## src/rtl/fruit_pkg.sv

```systemverilog
// Shared types and constants for the fruit lifecycle controller.
package fruit_pkg;

    typedef enum logic [1:0] {HANGING, FALLING, HIT, RESPAWN_WAIT} fruit_state_t;

    localparam int FIXED_POINT_MULTIPLIER = 128;
    localparam int FRAME_CNT_W = 6;

endpackage

```

## src/rtl/fruit_life_ctrl_if.sv

```systemverilog
// Fruit controller bus: mover/collision inputs and drawer/score outputs.
interface fruit_life_ctrl_if;

    logic               startOfFrame;
    logic signed [10:0] bounceTopLeftY;
    logic               collisionPlayerFruit;
    logic               collisionFruitEnemy;
    logic signed [10:0] topLeftY;
    logic               fruitVisible;
    logic               scorePulse;
    logic               falling;

    modport master (
        output startOfFrame, bounceTopLeftY, collisionPlayerFruit, collisionFruitEnemy,
        input  topLeftY, fruitVisible, scorePulse, falling
    );

    modport slave (
        input  startOfFrame, bounceTopLeftY, collisionPlayerFruit, collisionFruitEnemy,
        output topLeftY, fruitVisible, scorePulse, falling
    );

endinterface

```

## src/rtl/fruit_frame_timer.sv

```systemverilog
// Frame counter shared by the blink and respawn periods; wraps to zero at limit.
module fruit_frame_timer #(
    parameter int WIDTH     = 6,
    parameter int PHASE_BIT = 2
) (
    input  logic             clk,
    input  logic             resetN,
    input  logic             tick,
    input  logic             clear,
    input  logic [WIDTH-1:0] limit,
    output logic             phase,
    output logic             done
);

    logic [WIDTH-1:0] count;

    assign done  = tick && !clear && (count == limit);
    assign phase = count[PHASE_BIT];

    always_ff @(posedge clk or negedge resetN) begin
        if (!resetN) begin
            count <= '0;
        end else if (clear || done) begin
            count <= '0;
        end else if (tick) begin
            count <= count + 1'b1;
        end
    end

endmodule

```

## src/rtl/fruit_life_ctrl.sv

```systemverilog
// Fruit lifecycle: hang on the vine, fall under gravity, score on enemy hit, respawn.
module fruit_life_ctrl
    import fruit_pkg::*;
#(
    parameter int FLOOR_Y        = 464,
    parameter int GRAVITY        = 16,
    parameter int MAX_FALL_SPEED = 640,
    parameter int HIT_FRAMES     = 16,
    parameter int RESPAWN_FRAMES = 60
) (
    input  logic              clk,
    input  logic              resetN,
    fruit_life_ctrl_if.slave  bus
);

    localparam logic signed [31:0] FLOOR_FIXED = 32'(FLOOR_Y * FIXED_POINT_MULTIPLIER);

    fruit_state_t       state;
    logic signed [31:0] pos_fixed;
    logic signed [31:0] speed;
    logic signed [31:0] speed_sum;
    logic signed [31:0] speed_next;
    logic signed [31:0] bounce_fixed;
    logic               score_pulse;
    logic               falling_r;

    logic                   timer_clear;
    logic [FRAME_CNT_W-1:0] timer_limit;
    logic                   blink_phase;
    logic                   frame_done;

    assign bounce_fixed = {{14{bus.bounceTopLeftY[10]}}, bus.bounceTopLeftY, 7'd0};
    assign speed_sum    = speed + GRAVITY;
    assign speed_next   = (speed_sum > MAX_FALL_SPEED) ? 32'(MAX_FALL_SPEED) : speed_sum;

    // Timer is held cleared outside the counted states, so every entry starts at zero.
    assign timer_clear = (state == HANGING) || (state == FALLING);
    assign timer_limit = (state == HIT) ? FRAME_CNT_W'(HIT_FRAMES - 1)
                                        : FRAME_CNT_W'(RESPAWN_FRAMES - 1);

    fruit_frame_timer #(
        .WIDTH     (FRAME_CNT_W),
        .PHASE_BIT (2)
    ) u_frame_timer (
        .clk    (clk),
        .resetN (resetN),
        .tick   (bus.startOfFrame),
        .clear  (timer_clear),
        .limit  (timer_limit),
        .phase  (blink_phase),
        .done   (frame_done)
    );

    always_ff @(posedge clk or negedge resetN) begin
        if (!resetN) begin
            state       <= HANGING;
            pos_fixed   <= '0;
            speed       <= '0;
            score_pulse <= 1'b0;
            falling_r   <= 1'b0;
        end else begin
            score_pulse <= 1'b0;
            case (state)
                HANGING: begin
                    if (bus.collisionPlayerFruit) begin
                        state     <= FALLING;
                        pos_fixed <= bounce_fixed;
                        speed     <= '0;
                        falling_r <= 1'b1;
                    end
                end
                FALLING: begin
                    // Enemy hit outranks the floor check and freezes the position.
                    if (bus.collisionFruitEnemy) begin
                        state       <= HIT;
                        score_pulse <= 1'b1;
                        falling_r   <= 1'b0;
                    end else if (pos_fixed >= FLOOR_FIXED) begin
                        state     <= RESPAWN_WAIT;
                        falling_r <= 1'b0;
                    end else if (bus.startOfFrame) begin
                        pos_fixed <= pos_fixed + speed;
                        speed     <= speed_next;
                    end
                end
                HIT: begin
                    if (frame_done) state <= RESPAWN_WAIT;
                end
                RESPAWN_WAIT: begin
                    if (frame_done) state <= HANGING;
                end
                default: state <= HANGING;
            endcase
        end
    end

    always_comb begin
        bus.fruitVisible = 1'b1;
        case (state)
            HIT:          bus.fruitVisible = ~blink_phase;
            RESPAWN_WAIT: bus.fruitVisible = 1'b0;
            default:      bus.fruitVisible = 1'b1;
        endcase
    end

    assign bus.topLeftY   = (state == HANGING) ? bus.bounceTopLeftY
                                               : 11'(pos_fixed / FIXED_POINT_MULTIPLIER);
    assign bus.scorePulse = score_pulse;
    assign bus.falling    = falling_r;

endmodule

```

## src/flat_wrapper.sv

```systemverilog
// flat-port wrapper written by rule: the top's interface ports become plain ports
module fruit_life_ctrl_flat import fruit_pkg::*;
#(
    parameter int FLOOR_Y        = 464,
    parameter int GRAVITY        = 16,
    parameter int MAX_FALL_SPEED = 640,
    parameter int HIT_FRAMES     = 16,
    parameter int RESPAWN_FRAMES = 60
)
  (clk, resetN, bus_startOfFrame, bus_bounceTopLeftY, bus_collisionPlayerFruit, bus_collisionFruitEnemy, bus_topLeftY, bus_fruitVisible, bus_scorePulse, bus_falling);
  fruit_life_ctrl_if bus_i ();
  input  logic clk;
  input  logic resetN;
  input wire logic [$bits(bus_i.startOfFrame)-1:0] bus_startOfFrame;
  input wire logic [$bits(bus_i.bounceTopLeftY)-1:0] bus_bounceTopLeftY;
  input wire logic [$bits(bus_i.collisionPlayerFruit)-1:0] bus_collisionPlayerFruit;
  input wire logic [$bits(bus_i.collisionFruitEnemy)-1:0] bus_collisionFruitEnemy;
  output wire logic [$bits(bus_i.topLeftY)-1:0] bus_topLeftY;
  output wire logic [$bits(bus_i.fruitVisible)-1:0] bus_fruitVisible;
  output wire logic [$bits(bus_i.scorePulse)-1:0] bus_scorePulse;
  output wire logic [$bits(bus_i.falling)-1:0] bus_falling;
  assign bus_i.startOfFrame = bus_startOfFrame;
  assign bus_i.bounceTopLeftY = bus_bounceTopLeftY;
  assign bus_i.collisionPlayerFruit = bus_collisionPlayerFruit;
  assign bus_i.collisionFruitEnemy = bus_collisionFruitEnemy;
  assign bus_topLeftY = bus_i.topLeftY;
  assign bus_fruitVisible = bus_i.fruitVisible;
  assign bus_scorePulse = bus_i.scorePulse;
  assign bus_falling = bus_i.falling;
  fruit_life_ctrl #(.FLOOR_Y(FLOOR_Y), .GRAVITY(GRAVITY), .MAX_FALL_SPEED(MAX_FALL_SPEED), .HIT_FRAMES(HIT_FRAMES), .RESPAWN_FRAMES(RESPAWN_FRAMES)) u_core (.clk(clk), .resetN(resetN), .bus(bus_i));
endmodule
```

## config.mk

```make
export PLATFORM = ihp-sg13g2
export DESIGN_NAME = fruit_life_ctrl_flat
export DESIGN_NICKNAME = d
export VERILOG_FILES = /design/src/rtl/fruit_pkg.sv /design/src/rtl/fruit_life_ctrl_if.sv /design/src/rtl/fruit_frame_timer.sv /design/src/rtl/fruit_life_ctrl.sv /design/src/flat_wrapper.sv
export SDC_FILE = /design/constraint.sdc
export NUM_CORES = 1
export LEC_CHECK = 0
export BUFFER_PORTS_ARGS = -buffer_cell sg13g2_buf_4
export CORE_MARGIN = 18
export CORE_UTILIZATION = 57
export DETAILED_ROUTE_END_ITERATION = 7
export PLACE_DENSITY = 0.86
export SLEW_MARGIN = 20
export SYNTH_ARGS = -nofsm -noshare
export SYNTH_HDL_FRONTEND = slang
export SYNTH_SLANG_ARGS = --single-unit
```

## constraint.sdc

```tcl
create_clock -name clk -period 2.52 [get_ports clk]
set_input_delay 0.252 -clock clk [delete_from_list [all_inputs] [get_ports clk]]
set_output_delay 0.252 -clock clk [all_outputs]
set_load 0.02 [all_outputs]
```

==> metrics, run 1 <==
initial antenna violation count 0; Slew Viols, Final 0; largest net degree at the start of global routing 17; CTS tree done; skew final 0.00489 ns; Max-slew headroom 82.6%; Max VDD drop 4640 uV; # rows 34; slowest cell on the critical path dfrbpq_1; initial drt markers 511; reg2reg start u_core.speed[5]$_DFFE_PN0P_; global-route wire length before repair 31100 um; Routed WL per cell 24.7 um; period utilisation layout 94.7%; Critical Path Most Common Cell and3_2; Num CTS Buffers 17; outcome finished with violations; die span in y 167 um; share of cells above drive strength 1 8.29%; Mapped Cells 721; max-fanout violation count 1; synth unique cells 34; Slew @ Worst Pin 0.436 ns; gpl congestion 0.454; Fin Setup TNS 0 ns; die area 27900 um^2; cell area after synthesis 9800 um^2; vias per cell 6.85; Taps Inserted 0; drt total wl 19100 um; Synth-to-Final Area Change 4.61%; top_reg_cell synth dfrbpq_1; Seq/Total Area, Yosys 35.0%; CP arrival 2.59 ns; drt pass-1 iters 7; number of global-route vias before repair 4982; fmax 419 MHz; Fillers 876; insertion delay to the later sink of the worst-skew pair 0.34 ns; Register-to-Register Path Depth 13; reg2reg setup slack 0.13 ns; Root Driver buf_4; CP Class reg2reg; HP Start bus_collisionFruitEnemy; crit-path cells and3_2 -> and4_2 -> and4_1 -> and3_2 -> and3_2 -> nand4_1 -> nor3_2 -> or2_2 -> nand2_2 -> buf_2 -> o21ai_1 -> nand2_1 -> o21ai_1; WHS 0.101 ns; CP Launch Type flip-flop; #FFs+latches synth 70; CP max FO 8; Total Routing Usage GR 9.40%; clock-pin slew of the registers on the worst-case setup and hold paths 0.04 ns; Core Area 16800 um^2; # hold bufs at CTS 0; Vias 5292; fin nets 780; final hold viol count 0; Hold EP u_core.bus.scorePulse$_DFF_PN0_; GRT overflow 0; Pwr Density 400 nW/um^2; Avg Inst Size Synth 13.6 um^2; failing checks fanout limit; post-layout util 61.1%; Port Buffers 29; largest stage delay on the critical path 0.23 ns; non-filler cells in the finished layout 772; cell count after placement 736; Synth warnings 1; syn_nets 737; clk sinks 70; DR DRC count 0; # H-tree levels 4; number of diodes 0; DRT antenna net count 0; DP HPWL 14200 um; Period minus WS final 2.39 ns; data required time of the worst path 2.72 ns; crit end category flip-flop; WHS Path Cells 2; Lkg Pwr 467 nW; type of the tightest min-delay check in2reg; reg-to-reg endpoint u_core.speed[17]$_DFFE_PN0P_; Final Power 4.10 mW; Initial Util 58.4%; Max clock buf depth 2; setup violators final 0; die width 167 um; RSZ-0062 raised after global routing true; MaxCap Viol Count 0; IO Pins 30
## cells in the final DEF, fill, tap and decap left out, types with 13 or more instances in the layout
cell type | netlist | final
and2_1 | 23 | 23
a22oi_1 | 17 | 17
xor2_1 | 14 | 14
o21ai_1 | 114 | 114
dfrbpq_1 | 70 | 70
buf_4 | 4 | 32
nor2_1 | 58 | 57
nand3_1 | 35 | 35
xnor2_1 | 32 | 32
nand4_1 | 13 | 13
nand2_1 | 78 | 78
nor3_1 | 20 | 20
inv_1 | 28 | 38
buf_8 | 18 | 16
a21oi_1 | 52 | 51
buf_1 | 44 | 64
a21o_1 | 19 | 19
## worst max path at each step
stage / start / to / depth (start not counted) / slack, ns
global route: u_core.speed[5]$_DFFE_PN0P_ / u_core.speed[17]$_DFFE_PN0P_ / 13 / -0.02
floorplan: u_core.speed[5]$_DFFE_PN0P_ / u_core.speed[25]$_DFFE_PN0P_ / 19 / 0.15
global placement: u_core.speed[5]$_DFFE_PN0P_ / u_core.speed[27]$_DFFE_PN0P_ / 12 / 0.14
CTS: u_core.speed[5]$_DFFE_PN0P_ / u_core.speed[17]$_DFFE_PN0P_ / 13 / 0.04
finish: u_core.speed[5]$_DFFE_PN0P_ / u_core.speed[17]$_DFFE_PN0P_ / 13 / 0.13
detailed placement: u_core.speed[5]$_DFFE_PN0P_ / u_core.speed[17]$_DFFE_PN0P_ / 13 / 0.009
## area by class of cell
| cell class | instances | area [um^2] | area share [%] |
|---|---|---|---|
| Timing Repair Buffer | 100 | 960 | 9.36 |
| Clock inverter | 10 | 54.4 | 0.531 |
| Sequential cell | 70 | 3430 | 33.5 |
| Inverter | 28 | 152 | 1.49 |
| Multi-Input combinational cell | 547 | 5260 | 51.3 |
| Clock buffer | 17 | 392 | 3.82 |
## per-stage QoR
stage                     setup slack, ns  instance area [um^2]
after global routing              -0.0183                 10300
after global placement              0.143                  9720
after CTS                          0.0435                 10200
after floorplan                     0.146                  9800
final                               0.132                 10300
after detailed placement          0.00898                  9720
## sequential cells by signal, summed over array words and instances, names as in the netlist
signal and cells:
u_core.u_frame_timer.count 6, u_core.bus.falling 1, u_core.bus.scorePulse 1, u_core.state 2, u_core.pos_fixed 32, u_core.speed 28
## critical path: cells and delay by family, from the launching register on
kind            cells  cell delay, ns
compound gates      2            0.19
buf+inv             1            0.16
flops               1            0.23
simple gates       10            1.68
## what timing repair did
action	in CTS	in global routing
pin swaps	2	1
resized for setup	1	4
hold endpoints to repair	0	0
setup endpoints to repair	2	28
setup buffers	3	6
## where the power goes
part	switching, mW	total, mW	internal, mW
sequential	0.238	2.13	1.89
clock	0.339	0.830	0.490
combinational	0.652	1.14	0.489
total	1.23	4.10	2.87
## cell families (layout without fill, tap and decap cells)
group | after synthesis | count (layout) | share of synthesized area (%)
buffers and inverters | 104 | 155 | 11.4
flip-flops | 70 | 70 | 35.0
AO/OA/AOI/OAI | 206 | 206 | 20.3
AND/OR/NAND/NOR | 295 | 295 | 26.5
XOR/XNOR | 46 | 46 | 6.81
## layer usage
layer / part of all wire (%) / global-route usage [%] / vias up / wire length [um]
Metal1: - / - / 2615 / -
Metal2: 54 / 26.5 / 2431 / 10300
Metal3: 39 / 12.6 / 244 / 7410
Metal4: 7.1 / 0.343 / 2 / 1360
Metal5: 0.016 / 0 / - / 3
## cell usage after synthesis (all sizes together), types with 19 or more instances
cell      n  share of area [%]
inv      28                1.6
o21ai   114                 11
nand2    79                5.9
and2     24                2.2
a21o     19                2.5
buf      76                9.9
dfrbpq   70                 35
nor3     21                2.0
nand3    35                3.2
a21oi    52                4.8
xnor2    32                4.7
nor2     58                4.3
Note: power is estimated with default switching activity, not from simulation.
==> inputs of run 2 (changes only) <==
--- a/config.mk
+++ b/config.mk
@@ -9,6 +9,7 @@
 export CORE_MARGIN = 18
 export CORE_UTILIZATION = 57
 export DETAILED_ROUTE_END_ITERATION = 7
+export GPL_TIMING_DRIVEN = 0
 export PLACE_DENSITY = 0.86
 export SLEW_MARGIN = 20
 export SYNTH_ARGS = -nofsm -noshare
==> metrics, run 2 (synthesis gave the netlist of run 1 again) <==
outcome finished with violations; failing checks fanout limit; Core Area 16800 um^2; number of global-route vias before repair 5340; Pwr Density 378 nW/um^2; number of flip-flops in the largest register 32; DRT antenna net count 0; Vias 5845; Lkg Pwr 428 nW; CP max FO 8; Total Routing Usage GR 11.1%; vias per cell 6.85; Synth-to-Final Area Change 14.9%; # H-tree levels 4; data required time of the worst path 2.71 ns; Crit path buffers/inverters 6; Root Driver buf_4; DP HPWL 17000 um; Initial Util 58.4%; Metal3 routed WL 9160 um; Max clock buf depth 2; wire length on Metal2 11600 um; die area 27900 um^2; Slew Viols, Final 0; Period minus WS final 2.41 ns; Num CTS Buffers 17; crit-path cells buf_2 -> buf_1 -> nand2_1 -> nor2_1 -> and4_1 -> and3_2 -> and3_2 -> nand4_1 -> nor3_2 -> or2_1 -> buf_8 -> nand2_2 -> buf_8 -> buf_16 -> buf_8 -> o21ai_1 -> nand2_1 -> o21ai_1; Fillers 792; final hold viol count 0; share of cells above drive strength 1 12.2%; insertion delay to the later sink of the worst-skew pair 0.33 ns; clk sinks 70; cell count after placement 803; type of the tightest min-delay check in2reg; routed length on Metal4 2000 um; CP Launch Type flip-flop; initial antenna violation count 0; largest net degree at the start of global routing 17; global-route wire length before repair 36000 um; WHS 0.103 ns; IO Pins 30; GRT overflow 0; CP Class reg2reg; biggest regs u_core.pos_fixed: 32 flops, u_core.speed: 28 flops, u_core.u_frame_timer.count: 6 flops; critical path's top delay family simple AND/OR/NAND/NOR gates; Top reg by flops u_core.pos_fixed; drt total wl 22800 um; clock-pin slew of the registers on the worst-case setup and hold paths 0.03 ns; MaxCap Viol Count 0; drt pass-1 iters 5; setup violators final 0; most frequent cells in the layout 114 x o21ai_1, 108 x buf_1, 78 x nand2_1; Max-slew headroom 87.7%; Taps Inserted 0; max-fanout violation count 1; Routed WL per cell 26.8 um; slowest cell on the critical path and4_1; CTS tree done; CP arrival 2.60 ns; non-filler cells in the finished layout 853; pre-CTS setup slack -0.594 ns; Slew @ Worst Pin 0.309 ns; fin worst setup slack 0.111 ns; largest stage delay on the critical path 0.21 ns; initial drt markers 597; fmax 415 MHz; crit end category flip-flop; Final Power 4.26 mW; # rows 34; DR DRC count 0; fin nets 861; period utilisation layout 95.6%; commonest non-fill, non-tap cell in the layout o21ai_1; die width 167 um; die span in y 167 um; Port Buffers 29; Critical Path Most Common Cell buf_8; Max VDD drop 6660 uV; skew final 0.00517 ns; gpl congestion 0.449; number of diodes 0
run 2: cell types whose count changed in the layout (fill, tap and decap cells not counted), sizes merged:
cell,change
buf,+81
run 2: path summary, 6_finish.rpt:
kind                            cells past startpoint                               to  slack (ns)                            start
worst max-delay path                               18     u_core.speed[18]$_DFFE_PN0P_        0.11     u_core.speed[12]$_DFFE_PN0P_
worst min-delay path                                2  u_core.bus.scorePulse$_DFF_PN0_        0.10          bus_collisionFruitEnemy
worst max register to register                     18     u_core.speed[18]$_DFFE_PN0P_        0.11     u_core.speed[12]$_DFFE_PN0P_
worst min register to register                      1  u_core.pos_fixed[3]$_DFFE_PN0P_        0.28  u_core.pos_fixed[3]$_DFFE_PN0P_
max in group asynchronous                           5  u_core.pos_fixed[0]$_DFFE_PN0P_        1.44                           resetN
min in group asynchronous                           2      u_core.speed[6]$_DFFE_PN0P_        0.26                           resetN
run 2: area by class of cell:
cell class                      instances  area [um^2]  share of cell area (%)
Multi-Input combinational cell        547         5270                    46.8
Sequential cell                        70         3430                    30.5
Timing Repair Buffer                  110         1110                    9.83
Buffer                                 71          849                    7.54
Clock buffer                           17          392                    3.48
Inverter                               28          152                    1.35
Clock inverter                         10         54.4                   0.483
run 2: power breakdown:
part           switching (mW)  internal (mW)
Sequential              0.141           1.89
Clock                   0.337          0.490
Combinational           0.823          0.572
Total                    1.30           2.95
run 2: layer usage:
layer | up-vias | track usage [%] | share of wire (%)
Metal5 | - | 0 | 0.20
Metal4 | 8 | 0.392 | 8.8
Metal3 | 368 | 15.4 | 40
Metal2 | 2686 | 30.6 | 51
Metal1 | 2783 | - | -
run 2: per-stage QoR:
stage / area, um^2 / utilization [%] / setup TNS [ns]
2_1_floorplan: 9800 / - / 0
3_3_place_gp: 10200 / 60.9 / -0.336
3_5_place_dp: 10600 / 63.2 / -9.19
4_1_cts: 11200 / 66.6 / 0
5_1_grt: 11300 / 67.1 / -0.0836
6_report: 11300 / 67.1 / 0
run 2: repair_timing:
| item | 4_1_cts | 5_1_grt |
|---|---|---|
| hold buffers | 0 | 0 |
| setup buffers | 9 | 19 |
| pin swaps | 9 | 15 |
| setup endpoints to repair | 23 | 47 |
| gates resized for setup | 16 | 13 |
